This run uses the ASAP7 PDK with modified .lib files. The gates' delay, capacitance and power values were changed, so the results differ from those of the original ASAP7. The other PDK files (.lef, .gds, wire RC) are unchanged.

===== src/rtl/mem_controller_mc_pkg.sv =====
// Shared widths, request field offsets and tag-table entry type for the multi-channel memory controller.
// Latency: n/a (types and constants only).
// Backpressure: n/a.
package mem_ctrl_pkg;

    localparam int NUM_CH     = 4;
    localparam int CH_WIDTH   = 2;
    localparam int DATA_WIDTH = 32;
    localparam int ADDR_WIDTH = 31;
    localparam int TID_WIDTH  = 16;
    localparam int MAX_OUT    = 8;
    localparam int TAG_WIDTH  = 3;

    // Request word {tid, rw, addr, data}, MSB first
    localparam int REQ_W = TID_WIDTH + 1 + ADDR_WIDTH + DATA_WIDTH;
    // Response word {tid, data}
    localparam int RSP_W = TID_WIDTH + DATA_WIDTH;

    localparam int ADDR_LSB = DATA_WIDTH;
    localparam int RW_BIT   = ADDR_LSB + ADDR_WIDTH;
    localparam int TID_LSB  = RW_BIT + 1;

    // One outstanding transaction: owning channel and the tid to return
    typedef struct packed {
        logic                 valid;
        logic [CH_WIDTH-1:0]  ch;
        logic [TID_WIDTH-1:0] tid;
    } tag_entry_t;

endpackage


===== src/rtl/mem_controller_mc_if.sv =====
// Bundle of request/response FIFO ports, tagged memory port and status for mem_controller_mc.
// Latency: n/a (wiring only).
// Backpressure: carries FIFO empty/full and memory ready/valid handshakes.
interface mem_controller_mc_if;
    import mem_ctrl_pkg::*;

    logic [NUM_CH-1:0]        req_empty;
    logic [NUM_CH-1:0]        req_rd_en;
    logic [NUM_CH*REQ_W-1:0]  req_data;
    logic [NUM_CH-1:0]        rsp_full;
    logic [NUM_CH-1:0]        rsp_wr_en;
    logic [RSP_W-1:0]         rsp_data;
    logic                     mem_req_valid;
    logic                     mem_req_ready;
    logic                     mem_req_rw;
    logic [ADDR_WIDTH-1:0]    mem_req_addr;
    logic [DATA_WIDTH-1:0]    mem_req_data;
    logic [TAG_WIDTH-1:0]     mem_req_tag;
    logic                     mem_rsp_valid;
    logic                     mem_rsp_ready;
    logic [TAG_WIDTH-1:0]     mem_rsp_tag;
    logic [DATA_WIDTH-1:0]    mem_rsp_data;
    logic [TAG_WIDTH:0]       outstanding;
    logic                     err_tag;

    // Controller side
    modport master (
        input  req_empty, req_data, rsp_full, mem_req_ready,
               mem_rsp_valid, mem_rsp_tag, mem_rsp_data,
        output req_rd_en, rsp_wr_en, rsp_data, mem_req_valid, mem_req_rw,
               mem_req_addr, mem_req_data, mem_req_tag, mem_rsp_ready,
               outstanding, err_tag
    );

    // FIFO / memory side
    modport slave (
        output req_empty, req_data, rsp_full, mem_req_ready,
               mem_rsp_valid, mem_rsp_tag, mem_rsp_data,
        input  req_rd_en, rsp_wr_en, rsp_data, mem_req_valid, mem_req_rw,
               mem_req_addr, mem_req_data, mem_req_tag, mem_rsp_ready,
               outstanding, err_tag
    );

endinterface


===== src/rtl/mem_controller_mc_rr_arbiter.sv =====
// Round-robin arbiter: first requesting channel at or after the pointer wins.
// Latency: combinational grant; pointer moves to winner+1 on the edge when advance_i is high.
// Backpressure: pointer holds while advance_i is low, so an unserved winner keeps priority.
module rr_arbiter
    import mem_ctrl_pkg::*;
(
    input  logic                clk,
    input  logic                reset_n,
    input  logic [NUM_CH-1:0]   req_i,
    input  logic                advance_i,
    output logic                gnt_vld_o,
    output logic [NUM_CH-1:0]   gnt_oh_o,
    output logic [CH_WIDTH-1:0] gnt_idx_o
);

    logic [CH_WIDTH-1:0] ptr_q;
    logic [CH_WIDTH-1:0] ptr_d;
    logic [CH_WIDTH:0]   cand;

    // Scan channels starting at the pointer, wrapping at NUM_CH
    always_comb begin
        gnt_vld_o = 1'b0;
        gnt_idx_o = '0;
        gnt_oh_o  = '0;
        cand      = '0;
        for (int i = 0; i < NUM_CH; i++) begin
            cand = {1'b0, ptr_q} + (CH_WIDTH+1)'(i);
            if (cand >= (CH_WIDTH+1)'(NUM_CH)) begin
                cand = cand - (CH_WIDTH+1)'(NUM_CH);
            end
            if (!gnt_vld_o && req_i[cand[CH_WIDTH-1:0]]) begin
                gnt_vld_o = 1'b1;
                gnt_idx_o = cand[CH_WIDTH-1:0];
            end
        end
        if (gnt_vld_o) begin
            gnt_oh_o[gnt_idx_o] = 1'b1;
        end
    end

    // Next pointer is one past the winner
    always_comb begin
        ptr_d = ptr_q;
        if (advance_i && gnt_vld_o) begin
            ptr_d = (gnt_idx_o == CH_WIDTH'(NUM_CH - 1)) ? '0 : gnt_idx_o + 1'b1;
        end
    end

    // Pointer register
    always_ff @(posedge clk or negedge reset_n) begin
        if (!reset_n) begin
            ptr_q <= '0;
        end else begin
            ptr_q <= ptr_d;
        end
    end

endmodule


===== src/rtl/mem_controller_mc.sv =====
// Arbitrates NUM_CH request FIFOs onto one tagged memory port and routes tagged responses back per channel.
// Latency: 1 cycle pop-to-mem_req_valid; response path is combinational (0 cycles).
// Backpressure: issue stalls on mem_req_ready=0 or full tag table; responses stall on the target rsp_full.
module mem_controller_mc
    import mem_ctrl_pkg::*;
(
    input  logic                clk,
    input  logic                reset_n,
    mem_controller_mc_if.master bus
);

    tag_entry_t          tbl_q [MAX_OUT];
    tag_entry_t          tbl_d [MAX_OUT];

    logic                free_vld;
    logic [TAG_WIDTH-1:0] free_tag;
    logic [TAG_WIDTH:0]  occ;

    logic                arb_vld;
    logic [NUM_CH-1:0]   arb_oh;
    logic [CH_WIDTH-1:0] arb_idx;
    logic                slot_free;
    logic                grant;
    logic [REQ_W-1:0]    head;

    logic                    req_vld_q;
    logic                    req_rw_q;
    logic [ADDR_WIDTH-1:0]   req_addr_q;
    logic [DATA_WIDTH-1:0]   req_data_q;
    logic [TAG_WIDTH-1:0]    req_tag_q;

    tag_entry_t          rsp_ent;
    logic                rsp_rdy;
    logic                rsp_hs;
    logic                rsp_push;
    logic [NUM_CH-1:0]   rsp_wr;
    logic                err_q;
    logic                err_d;

    rr_arbiter u_arb (
        .clk       (clk),
        .reset_n   (reset_n),
        .req_i     (~bus.req_empty),
        .advance_i (grant),
        .gnt_vld_o (arb_vld),
        .gnt_oh_o  (arb_oh),
        .gnt_idx_o (arb_idx)
    );

    // Lowest free tag and occupancy, both from registered state so a tag freed this cycle is not reused yet
    always_comb begin
        free_vld = 1'b0;
        free_tag = '0;
        occ      = '0;
        for (int t = MAX_OUT - 1; t >= 0; t--) begin
            if (!tbl_q[t].valid) begin
                free_vld = 1'b1;
                free_tag = TAG_WIDTH'(t);
            end
            occ = occ + (TAG_WIDTH+1)'(tbl_q[t].valid);
        end
    end

    // Select the winning channel's FIFO head
    always_comb begin
        head = '0;
        for (int c = 0; c < NUM_CH; c++) begin
            if (arb_idx == CH_WIDTH'(c)) begin
                head = bus.req_data[c*REQ_W +: REQ_W];
            end
        end
    end

    assign slot_free = !req_vld_q || bus.mem_req_ready;
    assign grant     = reset_n && slot_free && free_vld && arb_vld;

    assign bus.req_rd_en     = grant ? arb_oh : '0;
    assign bus.mem_req_valid = req_vld_q;
    assign bus.mem_req_rw    = req_rw_q;
    assign bus.mem_req_addr  = req_addr_q;
    assign bus.mem_req_data  = req_data_q;
    assign bus.mem_req_tag   = req_tag_q;
    assign bus.outstanding   = occ;
    assign bus.err_tag       = err_q;

    // Issue register: load on grant, drop after handshake, hold under backpressure
    always_ff @(posedge clk or negedge reset_n) begin
        if (!reset_n) begin
            req_vld_q  <= 1'b0;
            req_rw_q   <= 1'b0;
            req_addr_q <= '0;
            req_data_q <= '0;
            req_tag_q  <= '0;
        end else if (grant) begin
            req_vld_q  <= 1'b1;
            req_rw_q   <= head[RW_BIT];
            req_addr_q <= head[ADDR_LSB +: ADDR_WIDTH];
            req_data_q <= head[DATA_WIDTH-1:0];
            req_tag_q  <= free_tag;
        end else if (bus.mem_req_ready) begin
            req_vld_q  <= 1'b0;
        end
    end

    // Response lookup; unknown tags are always accepted and dropped
    always_comb begin
        rsp_ent  = tbl_q[bus.mem_rsp_tag];
        rsp_rdy  = reset_n && (!rsp_ent.valid || !bus.rsp_full[rsp_ent.ch]);
        rsp_hs   = bus.mem_rsp_valid && rsp_rdy;
        rsp_push = rsp_hs && rsp_ent.valid;
        rsp_wr   = '0;
        if (rsp_push) begin
            rsp_wr[rsp_ent.ch] = 1'b1;
        end
        err_d = err_q || (rsp_hs && !rsp_ent.valid);
    end

    assign bus.mem_rsp_ready = rsp_rdy;
    assign bus.rsp_wr_en     = rsp_wr;
    assign bus.rsp_data      = {rsp_ent.tid, bus.mem_rsp_data};

    // Table next state: free on response push, allocate on grant (never the same tag)
    always_comb begin
        tbl_d = tbl_q;
        if (rsp_push) begin
            tbl_d[bus.mem_rsp_tag].valid = 1'b0;
        end
        if (grant) begin
            tbl_d[free_tag].valid = 1'b1;
            tbl_d[free_tag].ch    = arb_idx;
            tbl_d[free_tag].tid   = head[TID_LSB +: TID_WIDTH];
        end
    end

    // Tag table and sticky error flag
    always_ff @(posedge clk or negedge reset_n) begin
        if (!reset_n) begin
            for (int t = 0; t < MAX_OUT; t++) begin
                tbl_q[t] <= '0;
            end
            err_q <= 1'b0;
        end else begin
            for (int t = 0; t < MAX_OUT; t++) begin
                tbl_q[t] <= tbl_d[t];
            end
            err_q <= err_d;
        end
    end

endmodule


===== src/flat_wrapper.sv =====
// flat-port wrapper written by rule: the top's interface ports become plain ports
module mem_controller_mc_flat import mem_ctrl_pkg::*;
  (clk, reset_n, bus_req_empty, bus_req_data, bus_rsp_full, bus_mem_req_ready, bus_mem_rsp_valid, bus_mem_rsp_tag, bus_mem_rsp_data, bus_req_rd_en, bus_rsp_wr_en, bus_rsp_data, bus_mem_req_valid, bus_mem_req_rw, bus_mem_req_addr, bus_mem_req_data, bus_mem_req_tag, bus_mem_rsp_ready, bus_outstanding, bus_err_tag);
  mem_controller_mc_if bus_i ();
  input  logic clk;
  input  logic reset_n;
  input wire logic [$bits(bus_i.req_empty)-1:0] bus_req_empty;
  input wire logic [$bits(bus_i.req_data)-1:0] bus_req_data;
  input wire logic [$bits(bus_i.rsp_full)-1:0] bus_rsp_full;
  input wire logic [$bits(bus_i.mem_req_ready)-1:0] bus_mem_req_ready;
  input wire logic [$bits(bus_i.mem_rsp_valid)-1:0] bus_mem_rsp_valid;
  input wire logic [$bits(bus_i.mem_rsp_tag)-1:0] bus_mem_rsp_tag;
  input wire logic [$bits(bus_i.mem_rsp_data)-1:0] bus_mem_rsp_data;
  output wire logic [$bits(bus_i.req_rd_en)-1:0] bus_req_rd_en;
  output wire logic [$bits(bus_i.rsp_wr_en)-1:0] bus_rsp_wr_en;
  output wire logic [$bits(bus_i.rsp_data)-1:0] bus_rsp_data;
  output wire logic [$bits(bus_i.mem_req_valid)-1:0] bus_mem_req_valid;
  output wire logic [$bits(bus_i.mem_req_rw)-1:0] bus_mem_req_rw;
  output wire logic [$bits(bus_i.mem_req_addr)-1:0] bus_mem_req_addr;
  output wire logic [$bits(bus_i.mem_req_data)-1:0] bus_mem_req_data;
  output wire logic [$bits(bus_i.mem_req_tag)-1:0] bus_mem_req_tag;
  output wire logic [$bits(bus_i.mem_rsp_ready)-1:0] bus_mem_rsp_ready;
  output wire logic [$bits(bus_i.outstanding)-1:0] bus_outstanding;
  output wire logic [$bits(bus_i.err_tag)-1:0] bus_err_tag;
  assign bus_i.req_empty = bus_req_empty;
  assign bus_i.req_data = bus_req_data;
  assign bus_i.rsp_full = bus_rsp_full;
  assign bus_i.mem_req_ready = bus_mem_req_ready;
  assign bus_i.mem_rsp_valid = bus_mem_rsp_valid;
  assign bus_i.mem_rsp_tag = bus_mem_rsp_tag;
  assign bus_i.mem_rsp_data = bus_mem_rsp_data;
  assign bus_req_rd_en = bus_i.req_rd_en;
  assign bus_rsp_wr_en = bus_i.rsp_wr_en;
  assign bus_rsp_data = bus_i.rsp_data;
  assign bus_mem_req_valid = bus_i.mem_req_valid;
  assign bus_mem_req_rw = bus_i.mem_req_rw;
  assign bus_mem_req_addr = bus_i.mem_req_addr;
  assign bus_mem_req_data = bus_i.mem_req_data;
  assign bus_mem_req_tag = bus_i.mem_req_tag;
  assign bus_mem_rsp_ready = bus_i.mem_rsp_ready;
  assign bus_outstanding = bus_i.outstanding;
  assign bus_err_tag = bus_i.err_tag;
  mem_controller_mc u_core (.clk(clk), .reset_n(reset_n), .bus(bus_i));
endmodule

===== config.mk =====
export PLATFORM = asap7
export DESIGN_NAME = mem_controller_mc_flat
export DESIGN_NICKNAME = d
export VERILOG_FILES = /design/src/rtl/mem_controller_mc_pkg.sv /design/src/rtl/mem_controller_mc_if.sv /design/src/rtl/mem_controller_mc_rr_arbiter.sv /design/src/rtl/mem_controller_mc.sv /design/src/flat_wrapper.sv
export SDC_FILE = /design/constraint.sdc
export NUM_CORES = 1
export LEC_CHECK = 0
export ABC_AREA = 1
export BUFFER_PORTS_ARGS = -buffer_cell BUFx2_ASAP7_75t_R
export CORE_MARGIN = 0.75
export CORE_UTILIZATION = 40
export CORNER = TC
export DETAILED_ROUTE_END_ITERATION = 8
export GPL_TIMING_DRIVEN = 0
export MAX_ROUTING_LAYER = M5
export PLACE_DENSITY = 0.73
export SLEW_MARGIN = 30
export SYNTH_ARGS = -nofsm -noshare
export SYNTH_HDL_FRONTEND = slang
export SYNTH_SLANG_ARGS = --single-unit
export TC_NLDM_LIB_FILES = /design/modified/asap7sc7p5t_AO_RVT_TT_nldm_211120.lib /design/modified/asap7sc7p5t_INVBUF_RVT_TT_nldm_220122.lib /design/modified/asap7sc7p5t_OA_RVT_TT_nldm_211120.lib /design/modified/asap7sc7p5t_SIMPLE_RVT_TT_nldm_211120.lib /design/modified/asap7sc7p5t_SEQ_RVT_TT_nldm_220123.lib

===== constraint.sdc =====
# times in ps, capacitances in fF
create_clock -name clk -period 660 [get_ports clk]
set_input_delay 33 -clock clk [delete_from_list [all_inputs] [get_ports clk]]
set_output_delay 33 -clock clk [all_outputs]
set_load 2 [all_outputs]

===== asap7_excerpts/config.mk =====
# Some lines of asap7/config.mk
# The design's config.mk overrides what is set with ?=.
export DONT_USE_CELLS          = *x1p*_ASAP7* *xp*_ASAP7*
export DONT_USE_CELLS          += SDF* ICG*
export PLACE_DENSITY ?= 0.60
export MIN_ROUTING_LAYER       ?= M2
export MIN_CLK_ROUTING_LAYER   ?= M4
export MAX_ROUTING_LAYER       ?= M7

===== asap7_excerpts/tech.lef =====
# Some lines of asap7/lef/asap7_tech_1x_201209.lef
LAYER M1
  TYPE ROUTING ;
  DIRECTION VERTICAL ;
  PITCH 0.036 ;
  WIDTH 0.018 ;
END M1
LAYER M2
  TYPE ROUTING ;
  DIRECTION HORIZONTAL ;
  WIDTH 0.018 ;
  PITCH 0.045 0.036 ;
END M2
LAYER M3
  TYPE ROUTING ;
  DIRECTION VERTICAL ;
  PITCH 0.036 ;
  WIDTH 0.018 ;
END M3
LAYER M4
  TYPE ROUTING ;
  DIRECTION HORIZONTAL ;
  PITCH 0.048 ;
  WIDTH 0.024 ;
END M4
LAYER M5
  TYPE ROUTING ;
  DIRECTION VERTICAL ;
  PITCH 0.048 ;
  WIDTH 0.024 ;
END M5
LAYER M6
  TYPE ROUTING ;
  DIRECTION HORIZONTAL ;
  PITCH 0.064 ;
  WIDTH 0.032 ;
END M6
LAYER M7
  TYPE ROUTING ;
  DIRECTION VERTICAL ;
  PITCH 0.064 ;
  WIDTH 0.032 ;
  TYPE ROUTING ;
  DIRECTION VERTICAL ;
END M7
# Some lines of asap7/lef/asap7sc7p5t_28_R_1x_220121a.lef
SITE asap7sc7p5t
  CLASS CORE ;
  SIZE 0.054 BY 0.270 ;
END asap7sc7p5t

===== asap7_excerpts/setRC.tcl =====
# Some lines of asap7/setRC.tcl
# kohm/um and fF/um, for estimates until the routed wires are extracted.
set_layer_rc -layer M2 -resistance 4.62311E-02 -capacitance 1.84542E-01
set_layer_rc -layer M3 -resistance 3.63251E-02 -capacitance 1.53955E-01
set_layer_rc -layer M4 -resistance 2.03083E-02 -capacitance 1.89434E-01
set_layer_rc -layer M5 -resistance 1.93005E-02 -capacitance 1.71593E-01
set_layer_rc -layer M6 -resistance 1.18619E-02 -capacitance 1.76146E-01
set_layer_rc -layer M7 -resistance 1.25311E-02 -capacitance 1.47030E-01
set_wire_rc -signal -resistance 3.23151E-02 -capacitance 1.73323E-01
set_wire_rc -clock -resistance 5.13971E-02 -capacitance 1.44549E-01

===== asap7_excerpts/modified/cells.lib =====
/* modified .lib (not the original values) */
/* An excerpt, not the whole library; the values are the modified ones that the flow read. It holds,
   for a selection of cell families, the type with the most total area after synthesis (run 1). Some
   cells of the worst setup path after synthesis (run 1) are included. Some of that path's arcs have
   their delay table, with only the index points near the path's slews and loads. Of an arc's
   conditions, only those that set its delay on the path are kept. The other tables are samples, cut
   to their first index points. All files have the units and conditions of the first. Everything
   else is left out. */
/* /design/modified/asap7sc7p5t_AO_RVT_TT_nldm_211120.lib (modified) */
library (asap7sc7p5t_AO_RVT_TT_nldm_211120) {
  delay_model : table_lookup;
  capacitive_load_unit (1,ff);
  leakage_power_unit : "1pW";
  time_unit : "1ps";
  voltage_unit : "1V";
  nom_voltage : 0.7;
  lu_table_template (delay_template_7x7_x1) {
    variable_1 : input_net_transition;
    variable_2 : total_output_net_capacitance;
  }
  cell (AO32x1_ASAP7_75t_R) {
    area : 0.11664;
    leakage_power () {
      value : 84.4531;
    }
    pin (Y) {
      direction : output;
      function : "(A1 * A2 * A3) + (B1 * B2)";
      timing () {
        related_pin : "A1";
        timing_sense : positive_unate;
        timing_type : combinational;
        cell_rise (delay_template_7x7_x1) {
          index_1 ("5, 10");
          index_2 ("0.72, 1.44");
          values ( \
            "37.5456, 43.7727", \
            "39.7399, 46.058" \
          );
        }
      }
    }
    pin (A1) {
      direction : input;
      capacitance : 0.432063;
    }
    pin (A2) {
      direction : input;
      capacitance : 0.35851;
    }
    pin (A3) {
      direction : input;
      capacitance : 0.400181;
    }
    pin (B1) {
      direction : input;
      capacitance : 0.381024;
    }
    pin (B2) {
      direction : input;
      capacitance : 0.344974;
    }
  }
}
/* /design/modified/asap7sc7p5t_INVBUF_RVT_TT_nldm_220122.lib (modified) */
library (asap7sc7p5t_INVBUF_RVT_TT_nldm_211120) {
  lu_table_template (delay_template_7x7_x1) {
    variable_1 : input_net_transition;
    variable_2 : total_output_net_capacitance;
  }
  cell (BUFx2_ASAP7_75t_R) {
    area : 0.0729;
    leakage_power () {
      value : 73.67;
    }
    pin (Y) {
      direction : output;
      function : "A";
      timing () {
        related_pin : "A";
        timing_sense : positive_unate;
        timing_type : combinational;
        cell_rise (delay_template_7x7_x1) {
          index_1 ("10, 20, 40");
          index_2 ("2.88, 5.76, 11.52");
          values ( \
            "32.446, 41.4361, 58.2371", \
            "37.2519, 46.0412, 62.8383", \
            "45.3184, 54.1994, 71.0683" \
          );
        }
      }
    }
    pin (A) {
      direction : input;
      capacitance : 0.625106;
    }
  }
  cell (INVx1_ASAP7_75t_R) {
    area : 0.04374;
    leakage_power () {
      value : 26.6026;
    }
    pin (Y) {
      direction : output;
      function : "!A";
      timing () {
        related_pin : "A";
        timing_sense : negative_unate;
        timing_type : combinational;
        cell_rise (delay_template_7x7_x1) {
          index_1 ("40, 80");
          index_2 ("2.88, 5.76, 11.52");
          values ( \
            "37.554, 53.1493, 83.1423", \
            "51.5251, 72.2451, 103.678" \
          );
        }
      }
    }
    pin (A) {
      direction : input;
      capacitance : 0.644725;
    }
  }
}
/* /design/modified/asap7sc7p5t_OA_RVT_TT_nldm_211120.lib (modified) */
library (asap7sc7p5t_OA_RVT_TT_nldm_211120) {
  lu_table_template (delay_template_7x7_x1) {
    variable_1 : input_net_transition;
    variable_2 : total_output_net_capacitance;
  }
  power_lut_template (power_template_7x7_x1) {
    variable_1 : input_transition_time;
    variable_2 : total_output_net_capacitance;
  }
  cell (OAI21x1_ASAP7_75t_R) {
    area : 0.11664;
    leakage_power () {
      value : 116.271;
    }
    pin (Y) {
      direction : output;
      function : "(!A1 * !A2) + (!B)";
      internal_power () {
        related_pin : "B";
        when : "(!A1 * A2)";
        rise_power (power_template_7x7_x1) {
          index_1 ("5, 10, 20");
          index_2 ("0.72, 1.44, 2.88");
          values ( \
            "0.479423, 0.484572, 0.492846", \
            "0.465458, 0.474784, 0.478173", \
            "0.459389, 0.462115, 0.472866" \
          );
        }
      }
    }
    pin (A1) {
      direction : input;
      capacitance : 1.40162;
    }
    pin (A2) {
      direction : input;
      capacitance : 1.20015;
    }
    pin (B) {
      direction : input;
      capacitance : 1.57587;
    }
  }
  cell (OAI22x1_ASAP7_75t_R) {
    area : 0.1458;
    pin (Y) {
      direction : output;
      function : "(!A1 * !A2) + (!B1 * !B2)";
      timing () {
        related_pin : "B2";
        timing_sense : negative_unate;
        timing_type : combinational;
        when : "(A1 * !A2 * !B1)";
        cell_fall (delay_template_7x7_x1) {
          index_1 ("20, 40, 80");
          index_2 ("1.44, 2.88");
          values ( \
            "17.8682, 23.0388", \
            "21.9122, 27.916", \
            "27.8653, 35.4242" \
          );
        }
      }
    }
    pin (A1) {
      direction : input;
      capacitance : 1.34854;
    }
    pin (A2) {
      direction : input;
      capacitance : 1.52233;
    }
    pin (B1) {
      direction : input;
      capacitance : 1.23322;
    }
    pin (B2) {
      direction : input;
      capacitance : 1.41346;
    }
  }
}
/* /design/modified/asap7sc7p5t_SIMPLE_RVT_TT_nldm_211120.lib (modified) */
library (asap7sc7p5t_SIMPLE_RVT_TT_nldm_211120) {
  lu_table_template (delay_template_7x7_x1) {
    variable_1 : input_net_transition;
    variable_2 : total_output_net_capacitance;
  }
  power_lut_template (power_template_7x7_x1) {
    variable_1 : input_transition_time;
    variable_2 : total_output_net_capacitance;
  }
  cell (AND3x1_ASAP7_75t_R) {
    area : 0.08748;
    leakage_power () {
      value : 88.6688;
    }
    pin (Y) {
      direction : output;
      function : "(A * B * C)";
      timing () {
        related_pin : "B";
        timing_sense : positive_unate;
        timing_type : combinational;
        cell_rise (delay_template_7x7_x1) {
          index_1 ("40, 80, 160");
          index_2 ("0.72, 1.44");
          values ( \
            "31.1635, 35.1239", \
            "37.1757, 41.1627", \
            "45.3955, 49.5944" \
          );
        }
      }
    }
    pin (A) {
      direction : input;
      capacitance : 0.55437;
    }
    pin (B) {
      direction : input;
      capacitance : 0.519834;
    }
    pin (C) {
      direction : input;
      capacitance : 0.519153;
    }
  }
  cell (FAx1_ASAP7_75t_R) {
    area : 0.20412;
    leakage_power () {
      value : 112.46;
    }
    pin (CON) {
      direction : output;
      function : "(!A * !B) + (!A * !CI) + (!B * !CI)";
      timing () {
        related_pin : "CI";
        timing_sense : negative_unate;
        timing_type : combinational;
        when : "(!A * B)";
        cell_rise (delay_template_7x7_x1) {
          index_1 ("40, 80");
          index_2 ("0.72, 1.44, 2.88");
          values ( \
            "35.3792, 42.7007, 56.405", \
            "46.1291, 55.9921, 72.2686" \
          );
        }
      }
    }
    pin (SN) {
      direction : output;
      function : "(A * B * !CI) + (A * !B * CI) + (!A * B * CI) + (!A * !B * !CI)";
    }
    pin (A) {
      direction : input;
      capacitance : 2.32024;
    }
    pin (B) {
      direction : input;
      capacitance : 2.53582;
    }
    pin (CI) {
      direction : input;
      capacitance : 1.89796;
    }
  }
  cell (NAND3x1_ASAP7_75t_R) {
    area : 0.16038;
    leakage_power () {
      value : 102.948;
    }
    pin (Y) {
      direction : output;
      function : "(!A) + (!B) + (!C)";
      timing () {
        related_pin : "A";
        timing_sense : negative_unate;
        timing_type : combinational;
        cell_rise (delay_template_7x7_x1) {
          index_1 ("5, 10, 20");
          index_2 ("0.72, 1.44, 2.88");
          values ( \
            "9.91405, 13.1702, 19.2425", \
            "11.5855, 14.8603, 20.9491", \
            "15.0076, 18.4025, 24.4022" \
          );
        }
      }
      internal_power () {
        related_pin : "C";
        rise_power (power_template_7x7_x1) {
          index_1 ("5, 10");
          index_2 ("0.72, 1.44");
          values ( \
            "0.457736, 0.457691", \
            "0.449078, 0.451237" \
          );
        }
      }
    }
    pin (A) {
      direction : input;
      capacitance : 1.20303;
    }
    pin (B) {
      direction : input;
      capacitance : 1.17211;
    }
    pin (C) {
      direction : input;
      capacitance : 1.12344;
    }
  }
  cell (NOR2x1_ASAP7_75t_R) {
    area : 0.08748;
    leakage_power () {
      value : 42.6727;
    }
    pin (Y) {
      direction : output;
      function : "(!A * !B)";
      timing () {
        related_pin : "A";
        timing_sense : negative_unate;
        timing_type : combinational;
        cell_rise (delay_template_7x7_x1) {
          index_1 ("5, 10, 20");
          index_2 ("0.72, 1.44, 2.88");
          values ( \
            "12.2499, 15.953, 23.2483", \
            "14.2345, 17.9669, 25.3", \
            "17.3855, 21.5386, 28.9111" \
          );
        }
      }
    }
    pin (A) {
      direction : input;
      capacitance : 0.89121;
    }
    pin (B) {
      direction : input;
      capacitance : 0.90529;
    }
  }
  cell (OR4x1_ASAP7_75t_R) {
    area : 0.10206;
    leakage_power () {
      value : 55.9609;
    }
    pin (Y) {
      direction : output;
      function : "(A) + (B) + (C) + (D)";
      timing () {
        related_pin : "A";
        timing_sense : positive_unate;
        timing_type : combinational;
        cell_rise (delay_template_7x7_x1) {
          index_1 ("5, 10, 20");
          index_2 ("0.72, 1.44, 2.88");
          values ( \
            "19.9748, 24.5121, 33.1301", \
            "22.4833, 26.999, 35.6251", \
            "26.7973, 31.3158, 39.953" \
          );
        }
      }
    }
    pin (A) {
      direction : input;
      capacitance : 0.584252;
    }
    pin (B) {
      direction : input;
      capacitance : 0.540818;
    }
    pin (C) {
      direction : input;
      capacitance : 0.536821;
    }
    pin (D) {
      direction : input;
      capacitance : 0.555887;
    }
  }
  cell (TIEHIx1_ASAP7_75t_R) {
    area : 0.04374;
    leakage_power () {
      value : 0.78915;
    }
    pin (H) {
      direction : output;
      function : "1";
    }
  }
  cell (XOR2x2_ASAP7_75t_R) {
    area : 0.16038;
    leakage_power () {
      value : 172.292;
    }
    pin (Y) {
      direction : output;
      function : "(A * !B) + (!A * B)";
      timing () {
        related_pin : "B";
        timing_sense : negative_unate;
        timing_type : combinational;
        when : "A";
        cell_rise (delay_template_7x7_x1) {
          index_1 ("40, 80, 160");
          index_2 ("1.44, 2.88, 5.76");
          values ( \
            "66.2959, 72.1568, 82.0444", \
            "79.0424, 84.8002, 94.6803", \
            "97.1982, 102.996, 112.893" \
          );
        }
      }
    }
    pin (A) {
      direction : input;
      capacitance : 0.819545;
    }
    pin (B) {
      direction : input;
      capacitance : 0.865108;
    }
  }
}
/* /design/modified/asap7sc7p5t_SEQ_RVT_TT_nldm_220123.lib (modified) */
library (asap7sc7p5t_SEQ_RVT_TT_nldm_220123) {
  lu_table_template (delay_template_7x7) {
    variable_1 : input_net_transition;
    variable_2 : total_output_net_capacitance;
  }
  power_lut_template (passive_power_template_7x1) {
    variable_1 : input_transition_time;
  }
  cell (DFFASRHQNx1_ASAP7_75t_R) {
    area : 0.37908;
    leakage_power () {
      value : 176.019;
    }
    pin (QN) {
      direction : output;
      function : "IQN";
      timing () {
        related_pin : "CLK";
        timing_sense : non_unate;
        timing_type : rising_edge;
        cell_fall (delay_template_7x7) {
          index_1 ("5, 10, 20");
          index_2 ("1.44, 2.88, 5.76");
          values ( \
            "83.1302, 96.119, 115.323", \
            "85.5968, 98.5919, 117.796", \
            "90.4002, 103.398, 122.605" \
          );
        }
      }
    }
    pin (CLK) {
      direction : input;
      capacitance : 0.398093;
      internal_power () {
        when : "(!D * !RESETN * !SETN * !QN)";
        rise_power (passive_power_template_7x1) {
          index_1 ("5, 10, 20");
          values ( \
            "0.347118, 0.34334, 0.336996" \
          );
        }
      }
    }
    pin (D) {
      direction : input;
      capacitance : 0.483044;
    }
    pin (RESETN) {
      direction : input;
      capacitance : 0.636219;
    }
    pin (SETN) {
      direction : input;
      capacitance : 0.928327;
    }
    ff (IQN,IQNN) {
      clear : "!SETN";
      clocked_on : "CLK";
      next_state : "!D";
      preset : "!RESETN";
    }
  }
}

(results with the modified .lib)
; ---- The excerpt's cells in the synthesized netlist (run 1)
[synth_cells_by_type]
columns = cell_type, count, total_area_um2
row1 = DFFASRHQNx1, 223, 84.535
row2 = NAND3x1, 334, 53.567
row3 = OAI21x1, 201, 23.445
row4 = INVx1, 224, 9.798
row5 = AO32x1, 53, 6.182
row6 = BUFx2, 84, 6.124
row7 = AND3x1, 22, 1.925
row8 = OR4x1, 17, 1.735
row9 = NOR2x1, 18, 1.575
row10 = FAx1, 3, 0.612
row11 = XOR2x2, 2, 0.321
row12 = OAI22x1, 1, 0.146
row13 = TIEHIx1, 1, 0.044
row14 = types not in the excerpt (25), 807, 78.193
row15 = total, 1990, 268.199

; ---- Cell delays on the worst setup path before layout (run 1)
; OpenSTA, ideal clock, no wires.
[synth_launch]
kind = flip-flop to output port
launch_clock_arrival_ps = 0.0
[synth_arcs]
columns = cell_type, pins, edge_in_out, in_slew_ps, fanout, load_cap_fF, cell_delay_ps, t_out_ps
row1 = DFFASRHQNx1, CLK->QN, rise->fall, 0.0, 3, 2.03, 85.9, 85.9
row2 = INVx1, A->Y, fall->rise, 45.7, 3, 4.08, 46.3, 132.3
row3 = FAx1, A->SN, rise->fall, 59.4, 2, 1.76, 86.0, 218.3
row4 = XOR2x2, B->Y, fall->rise, 63.5, 1, 1.90, 75.6, 293.9
row5 = FAx1, CI->SN, rise->fall, 24.2, 1, 1.90, 77.7, 371.7
row6 = FAx1, CI->CON, fall->rise, 64.4, 3, 2.33, 60.2, 431.9
row7 = AND3x1, B->Y, rise->rise, 82.9, 1, 0.63, 36.9, 468.8
row8 = BUFx2, A->Y, rise->rise, 14.0, 2, 3.41, 36.0, 504.9
row9 = OAI22x1, B2->Y, rise->fall, 27.7, 1, 2.00, 21.6, 526.4
[synth_path_end]
arrival_time_ps = 526.4
t_required_ps = 627.0
path_slack_ps = 100.6

(results with the modified .lib)
==> impl_metrics.py, run 1 <==
metrics = {
    "cells_and_area": {
        "diodes": 0,
        "syn2layout_area_growth_pct": 43.3,
        "nFillCells": 2711,
        "nNetsFinal": 3824,
        "drive_gt1_share_pct": 43.6,
    },
    "sta": {
        "final-max-slew-violation-count": 0,
        "rsz0062_at_grt": "yes",
        "setup_tns_ps": -257,
        "fin_crit_sh_pct": 113,
        "fin_skew_ps": 12.8,
        "worst_pin_slew_ps": 195,
        "setup_viol": 4,
        "finalHoldViolCount": 0,
        "setup_ws_ps": -84.5,
        "period_needed_ps": 745,
        "whs_ps": 0.994,
        "slew_headroom_pct": 39.2,
        "timing.fmax_mhz": 1340,
    },
    "floorplan": {
        "core-area_sq_um": 663,
        "pin_count": 497,
        "rows": 95,
        "die_area_sq_um": 750,
        "start_util_pct": 40.4,
        "dieHeight_um": 27.4,
        "die-width_um": 27.4,
    },
    "global_routing": {
        "grt-ovfl-total": 0,
        "grt_pass1_wl_mm": 13.9,
        "grt.m4_usage_pct": 5.33,
        "grt_use_m3_pct": 31.8,
        "grt_max_degree": 61,
        "grt_usage_pct": 19.2,
        "m2_usage_pct": 31.3,
        "grt_pass1_vias": 23100,
        "busiest_layer": "M3",
    },
    "worst_setup_path": {
        "r2r-end": "u_core.bus.mem_req_data[18]$_DFFE_PN0P_",
        "crit_start": "u_core.tbl_q[18]$_DFF_PN0_",
        "ff2ff_path_depth": 19,
        "reg2reg_from": "u_core.u_arb.ptr_q[0]$_DFFE_PN0P_",
        "reg2reg_slack_ps": 11,
        "critical_path_class": "reg2out",
        "worst_ep_required_time_ps": 627,
        "end_kind": "output port",
        "arrival_ps": 712,
        "cp-start-kind": "flip-flop",
        "critical_path.max_fanout": 3,
    },
    "route": {
        "drtIter0Drc": 499,
        "dr.pass1.iters": 6,
        "wl_per_cell_um": 2.82,
        "ant_nets": 0,
        "routed_wl_mm": 10.5,
        "vias_per_cell": 7.17,
        "vias": 26500,
        "wl_m2_mm": 3.01,
        "route.m3.wl_mm": 5.24,
        "drc_errors": 0,
        "dr_wl_m4_mm": 1.73,
    },
    "logic_synthesis": {
        "ys_top_cells_by_area": "DFFASRHQNx1 (32%), NAND3x1 (20%), NAND2x1 (20%), OAI21x1 (8.7%), INVx1 (3.7%)",
        "async_flop_share_pct": 100,
        "yosysSeqAreaShare_pct": 31.5,
        "synth_ff_type": "DFFASRHQNx1",
        "avgSynthCellArea_sq_um": 0.135,
        "ys_warn_count": 1,
        "yosys_register_bits": 223,
        "synthCells": 1990,
        "syn_area_sq_um": 268,
        "yosysMostFrequentCell": "NAND2x1",
        "synth_commonest_cells": "NAND2x1 (611), NAND3x1 (334), INVx1 (224), DFFASRHQNx1 (223), OAI21x1 (201)",
        "synth_top_area_cell": "DFFASRHQNx1",
        "yosysTopAreaCellShare_pct": 31.5,
        "synth_cell_type_count": 38,
    },
    "cts": {
        "cts_buffer_depth": 3,
        "cts_made_buffers": 14,
        "clkTransAtPathRegs_ps": 25,
        "cts.sinks": 223,
        "cts-root-buf": "BUFx8",
        "clk_latency_ps": 137,
        "h-tree-depth": 1,
        "cts_tree": "built",
    },
    "run_status": {
        "violations": "negative setup slack",
        "status": "finished with violations",
    },
    "placement": {
        "portBuffers": 463,
        "dpl.hpwl_mm": 6.31,
        "gp_congestion": 0.690,
    },
    "worst_hold_path": {
        "min_to": "u_core.tbl_q[87]$_DFFE_PN0P_",
        "hp-class": "in2reg",
        "whs_path_depth": 6,
        "hp-start": "bus_req_data[155]",
    },
    "flow_run": {
        "timing.max_cap.violations": 0,
    },
}
## kinds of logic after synthesis
kind of cell	count (synthesis)	share of synthesized area, %
adders and majority gates	3	0.228
and+or+nand+nor	1063	44.8
AOI/OAI and AO/OA	292	12.6
DFF	223	31.5
other	1	0.0163
xor gates and xnor gates	4	0.245
buffers and inverters	404	10.6
## layout by cell type, fill, tap and decap left out, types with 21 or more instances in the layout
cell            n
AO32x1         53
DFFASRHQNx1   223
OAI21x1       201
TIEHIx1       223
AND3x1         21
BUFx12f        25
NAND2x2        41
BUFx2        1265
BUFx6f         27
NAND3x1       334
NAND2x1       608
BUFx3          56
INVx1         221
## critical path: stages (launching register included)
cell	delay [ps]
DFFASRHQNx1	105
INVx2	32
FAx1	82
XOR2x2	79
FAx1	85
FAx1	68
BUFx3	48
XOR2x2	44
BUFx6f	31
## layer usage
metal / part of all wire, % / vias up
M1: - / 9074
M2: 29 / 14000
M4: 17 / 406
M6: 0 / 0
M5: 4.5 / 0
M3: 50 / 3011
M7: 0 / -
## state kept, by name, indices dropped and copies added (netlist names)
signal / cells
u_core.bus.err_tag: 1
u_core.bus.mem_req_addr: 31
u_core.u_arb.ptr_q: 2
u_core.bus.mem_req_data: 32
u_core.bus.mem_req_valid: 1
u_core.bus.mem_req_rw: 1
u_core.bus.mem_req_tag: 3
u_core.tbl_q: 152
## per-stage QoR
step	area, sq um	setup slack (ps)	instances	utilization, %
finish	384	-84.5	3700	57.9
global route	384	-109	3700	57.9
CTS	370	-91.2	3539	55.8
detailed placement	320	18.2	2917	48.3
global placement	319	-491	2913	48.0
floorplan	278	101	2212	-
## cell type report
class	instances	area [sq um]	share of cell area (%)
well taps	238	6.94	1.81
repair buffers	1230	92.2	24.0
plain buffers	161	19.1	4.97
flip-flops and latches	223	84.5	22.0
tie cells	223	9.75	2.54
clock inverters	5	0.656	0.171
clock buffers	19	4.64	1.21
inverters	238	10.8	2.80
multi-input cells	1363	156	40.5
## repair_timing
action	4_1_cts	5_1_grt
cloned	1	4
resized for setup	19	50
pin swaps	7	10
endpoints found under the hold margin	327	104
endpoints found under the setup margin	8	63
hold buffers	591	148
setup buffers	10	20
## worst max-delay path by stage
stage                                      end  slack, ps  depth (start not counted)
floorplan                   bus_outstanding[2]        101                          8
global placement    u_core.tbl_q[18]$_DFF_PN0_       -491                         11
detailed placement          bus_outstanding[2]         18                          9
CTS                         bus_outstanding[1]        -91                          8
global route                bus_outstanding[1]       -109                          8
finish                      bus_outstanding[1]        -85                          8
Power of run 1 is left out: the tool's default activity adds up to more than one toggle a clock period on the data nets, which glitch-free logic cannot reach.
==> run 2: changes to the inputs <==
==> constraint.sdc (replaced) <==
# times in ps, capacitances in fF
create_clock -name clk -period 660 [get_ports clk]
set_input_delay 132 -clock clk [delete_from_list [all_inputs] [get_ports clk]]
set_output_delay 132 -clock clk [all_outputs]
set_load 2 [all_outputs]
(results with the modified .lib)
==> impl_metrics.py, run 2 (same netlist as run 1, synthesis figures left out) <==
metrics = {
    "flow_run": {
        "timing.max_cap.violations": 0,
    },
    "global_routing": {
        "grt_max_degree": 61,
        "grt_pass1_vias": 19700,
        "grt_usage_pct": 16.6,
        "grt_pass1_wl_mm": 11.9,
        "grt-ovfl-total": 0,
    },
    "worst_setup_path": {
        "critical_path_class": "reg2out",
        "end_kind": "output port",
        "cpMaxStageDelayCell": "DFFASRHQNx1",
        "critical_path.max_fanout": 3,
        "reg2reg_slack_ps": 20,
        "arrival_ps": 714,
        "crit_chain": "INVx2, FAx1, XOR2x2, FAx1, FAx1, BUFx3, XOR2x2, BUFx6f",
        "slowest_delay_ps": 105,
        "cp-start-kind": "flip-flop",
        "cpMostUsedCell": "FAx1",
        "worst_ep_required_time_ps": 528,
    },
    "cells_and_area": {
        "drive_gt1_share_pct": 29.3,
        "final_common_cell": "NAND2x1",
        "syn2layout_area_growth_pct": 23.5,
        "nNetsFinal": 3098,
        "layout_common_cells": "NAND2x1 (603), BUFx2 (532), NAND3x1 (333)",
        "nFillCells": 3174,
        "diodes": 0,
        "largest_reg_flops": 152,
        "largest-register": "u_core.tbl_q",
    },
    "placement": {
        "pre_cts_ws_ps": -114,
        "gp_congestion": 0.690,
        "dpl.hpwl_mm": 6.31,
        "portBuffers": 463,
    },
    "sta": {
        "timing.fmax_mhz": 1180,
        "whs_ps": 25.5,
        "fin_skew_ps": 11.4,
        "fin_crit_sh_pct": 128,
        "slew_headroom_pct": 42.3,
        "worst_pin_slew_ps": 185,
        "finalHoldViolCount": 0,
        "setup_tns_ps": -900,
        "setup_viol": 8,
        "period_needed_ps": 846,
        "setup_ws_ps": -186,
        "rsz0062_at_grt": "yes",
        "final-max-slew-violation-count": 0,
    },
    "floorplan": {
        "die-width_um": 27.4,
        "pin_count": 497,
        "core-area_sq_um": 663,
        "rows": 95,
        "dieHeight_um": 27.4,
        "die_area_sq_um": 750,
        "start_util_pct": 40.4,
    },
    "cts": {
        "clkTransAtPathRegs_ps": 26,
        "cts-root-buf": "BUFx8",
        "clk_latency_ps": 136,
        "cts.sinks": 223,
        "cts_made_buffers": 14,
        "h-tree-depth": 1,
        "cts_buffer_depth": 3,
        "cts_tree": "built",
    },
    "route": {
        "drtIter0Drc": 406,
        "wl_per_cell_um": 2.75,
        "vias": 21300,
        "routed_wl_mm": 8.17,
        "ant_nets": 0,
        "drc_errors": 0,
        "dr.pass1.iters": 4,
        "vias_per_cell": 7.17,
    },
    "worst_hold_path": {
        "hp-class": "in2async",
    },
    "run_status": {
        "status": "finished with violations",
        "violations": "negative setup slack",
    },
}
==> run 2: cell count changes in the layout (fill, tap and decap cells not counted), moves of 4 or more <==
cell,change
NAND2x1,-5
NAND2x2,+5
BUFx12f,-7
INVx1,-5
BUFx2,-733
INVx2,+4
BUFx3,+11
==> run 2: worst max-delay path: cells and delay by family (launching register included) <==
kind | cells | cell delay [ps]
xor gates and xnor gates | 2 | 123
adders and majority gates | 3 | 238
buffers and inverters | 3 | 110
DFF | 1 | 105
==> run 2: layout make-up <==
| cell class | instances | area [sq um] | area share (%) |
|---|---|---|---|
| clock buffers | 19 | 4.64 | 1.40 |
| inverters | 238 | 10.9 | 3.28 |
| tie cells | 223 | 9.75 | 2.94 |
| flip-flops and latches | 223 | 84.5 | 25.5 |
| well taps | 238 | 6.94 | 2.10 |
| plain buffers | 158 | 17.5 | 5.27 |
| repair buffers | 507 | 39.9 | 12.1 |
| clock inverters | 5 | 0.656 | 0.198 |
| multi-input cells | 1363 | 156 | 47.2 |
==> run 2: routing by layer <==
layer	wire length (um)	global-route usage (%)	up-vias
M1	-	-	7621
M2	2710	29.4	11600
M3	3980	26.2	1821
M4	1210	4.24	245
M5	267	2.44	0
M6	0	-	0
M7	0	-	-
==> run 2: through the flow <==
| stage | instance area [sq um] | cells | utilization (%) |
|---|---|---|---|
| floorplan | 278 | 2212 | - |
| global placement | 319 | 2913 | 48.0 |
| detailed placement | 320 | 2917 | 48.3 |
| CTS | 330 | 2969 | 49.8 |
| global route | 331 | 2974 | 49.9 |
| finish | 331 | 2974 | 49.9 |
==> run 2: final timing paths <==
kind	from	depth (start not counted)	endpoint
min	reset_n	2	u_core.bus.mem_req_data[2]$_DFFE_PN0P_
max reg2reg	u_core.u_arb.ptr_q[0]$_DFFE_PN0P_	17	u_core.bus.mem_req_addr[10]$_DFFE_PN0P_
max in group asynchronous	reset_n	4	u_core.tbl_q[114]$_DFFE_PN0P_
max	u_core.tbl_q[18]$_DFF_PN0_	8	bus_outstanding[1]
min reg2reg	u_core.bus.err_tag$_DFF_PN0_	1	u_core.bus.err_tag$_DFF_PN0_
min in group clk	bus_mem_rsp_valid	3	u_core.bus.err_tag$_DFF_PN0_
==> run 2: repair_timing <==
| item | 4_1_cts | 5_1_grt |
|---|---|---|
| setup buffers | 31 | 7 |
| endpoints found under the setup margin | 26 | 206 |
| endpoints found under the hold margin | 30 | 0 |
| hold buffers | 1 | 0 |
| gates resized for setup | 66 | 18 |
| cloned | 2 | 1 |
| pin swaps | 19 | 24 |
Power of run 2 is left out for the same reason.
==> run 3: changes to the inputs <==
==> constraint.sdc (replaced) <==
# times in ps, capacitances in fF
create_clock -name clk -period 660 [get_ports clk]
set_input_delay 132 -clock clk [delete_from_list [all_inputs] [get_ports clk]]
set_output_delay 132 -clock clk [all_outputs]
set_load 0.5 [all_outputs]
(results with the modified .lib)
==> impl_metrics.py, run 3 (same netlist as run 1, synthesis figures left out) <==
metrics = {
    "run_status": {
        "status": "finished with violations",
        "violations": "negative setup slack",
    },
    "floorplan": {
        "pin_count": 497,
        "dieHeight_um": 27.4,
        "die_area_sq_um": 750,
        "core-area_sq_um": 663,
        "start_util_pct": 40.4,
        "die-width_um": 27.4,
        "rows": 95,
    },
    "cells_and_area": {
        "final_cells": 2970,
        "nFillCells": 3178,
        "largest-register": "u_core.tbl_q",
        "drive_gt1_share_pct": 29.1,
        "largest_reg_flops": 152,
        "diodes": 0,
        "final_common_cell": "NAND2x1",
        "design_area_sq_um": 331,
        "layout_common_cells": "NAND2x1 (603), BUFx2 (533), NAND3x1 (333)",
        "nNetsFinal": 3094,
        "syn2layout_area_growth_pct": 23.3,
    },
    "sta": {
        "setup_tns_ps": -845,
        "period_needed_ps": 838,
        "finalHoldViolCount": 0,
        "timing.fmax_mhz": 1190,
        "slew_headroom_pct": 42.7,
        "fin_crit_sh_pct": 127,
        "final-max-slew-violation-count": 0,
        "setup_viol": 8,
        "worst_pin_slew_ps": 183,
        "rsz0062_at_grt": "yes",
        "whs_ps": 25.9,
        "setup_ws_ps": -178,
        "fin_skew_ps": 11.7,
    },
    "cts": {
        "cts-root-buf": "BUFx8",
        "clkTransAtPathRegs_ps": 26,
        "cts_made_buffers": 14,
        "cts.sinks": 223,
        "cts_buffer_depth": 3,
        "clk_latency_ps": 137,
        "h-tree-depth": 1,
        "cts_tree": "built",
    },
    "worst_hold_path": {
        "hp-class": "in2async",
    },
    "flow_run": {
        "timing.max_cap.violations": 0,
    },
    "global_routing": {
        "grt_usage_pct": 16.6,
        "grt_pass1_vias": 19600,
        "grt_pass1_wl_mm": 11.9,
        "grt_max_degree": 61,
        "grt-ovfl-total": 0,
    },
    "route": {
        "dr_wl_m4_mm": 1.21,
        "drtIter0Drc": 400,
        "routed_wl_mm": 8.16,
        "maxUsedRoutingLayer": "M5",
        "vias": 21400,
        "ant_nets": 0,
        "vias_per_cell": 7.19,
        "wl_m2_mm": 2.72,
        "drc_errors": 0,
        "route.m3.wl_mm": 3.96,
        "dr.pass1.iters": 4,
        "wl_per_cell_um": 2.75,
    },
    "worst_setup_path": {
        "arrival_ps": 706,
        "end_kind": "output port",
        "cp-start-kind": "flip-flop",
        "worst_ep_required_time_ps": 528,
        "critical_path.max_fanout": 3,
        "critical_path_class": "reg2out",
    },
    "placement": {
        "dpl_cell_area_sq_um": 320,
        "portBuffers": 463,
        "dpl.hpwl_mm": 6.31,
        "gp_congestion": 0.690,
        "placed_cells": 2917,
    },
}
run 3: final timing paths:
path,startpoint,to,slack (ps),cells past startpoint
min in group clk,bus_mem_rsp_valid,u_core.bus.err_tag$_DFF_PN0_,29,3
worst max-delay path,u_core.tbl_q[18]$_DFF_PN0_,bus_outstanding[1],-178,8
worst min register to register,u_core.bus.err_tag$_DFF_PN0_,u_core.bus.err_tag$_DFF_PN0_,81,1
worst max register to register,u_core.u_arb.ptr_q[0]$_DFFE_PN0P_,u_core.bus.mem_req_addr[11]$_DFFE_PN0P_,22,17
max in group asynchronous,reset_n,u_core.tbl_q[114]$_DFFE_PN0P_,427,4
worst min-delay path,reset_n,u_core.bus.mem_req_data[2]$_DFFE_PN0P_,26,2
run 3: worst max-delay path: stages, from the launching register on:
cell and delay [ps]:
DFFASRHQNx1 105, INVx2 32, FAx1 81, XOR2x2 75, FAx1 86, FAx1 68, BUFx3 48, XOR2x2 42
BUFx3 31
run 3: through the flow:
stage / setup slack (ps) / utilization, %
2_1_floorplan: 14.2 / -
6_report: -178 / 49.8
4_1_cts: -188 / 49.7
5_1_grt: -204 / 49.8
3_5_place_dp: -109 / 48.3
3_3_place_gp: -664 / 48.0
run 3: final cells by class:
| class | count | area [sq um] | area share (%) |
|---|---|---|---|
| Tap cell | 238 | 6.94 | 2.10 |
| Clock buffer | 19 | 4.64 | 1.40 |
| Multi-Input combinational cell | 1363 | 156 | 47.3 |
| Inverter | 238 | 10.8 | 3.28 |
| Buffer | 158 | 17.5 | 5.28 |
| Timing Repair Buffer | 503 | 39.5 | 11.9 |
| Sequential cell | 223 | 84.5 | 25.6 |
| Tie cell | 223 | 9.75 | 2.95 |
| Clock inverter | 5 | 0.656 | 0.198 |
run 3: metal layers:
metal | global-route usage, % | vias up
M5 | 2.41 | 0
M3 | 26.1 | 1824
M7 | - | -
M6 | - | 0
M1 | - | 7613
M4 | 4.23 | 267
M2 | 29.4 | 11700
run 3: timing repair:
item | in CTS | in global routing
gates resized for setup | 62 | 14
hold endpoints to repair | 30 | 0
setup endpoints to repair | 26 | 203
pin swaps | 17 | 19
hold buffers | 1 | 0
cloned | 2 | 1
setup buffers | 29 | 5
Power of run 3 is left out for the same reason.
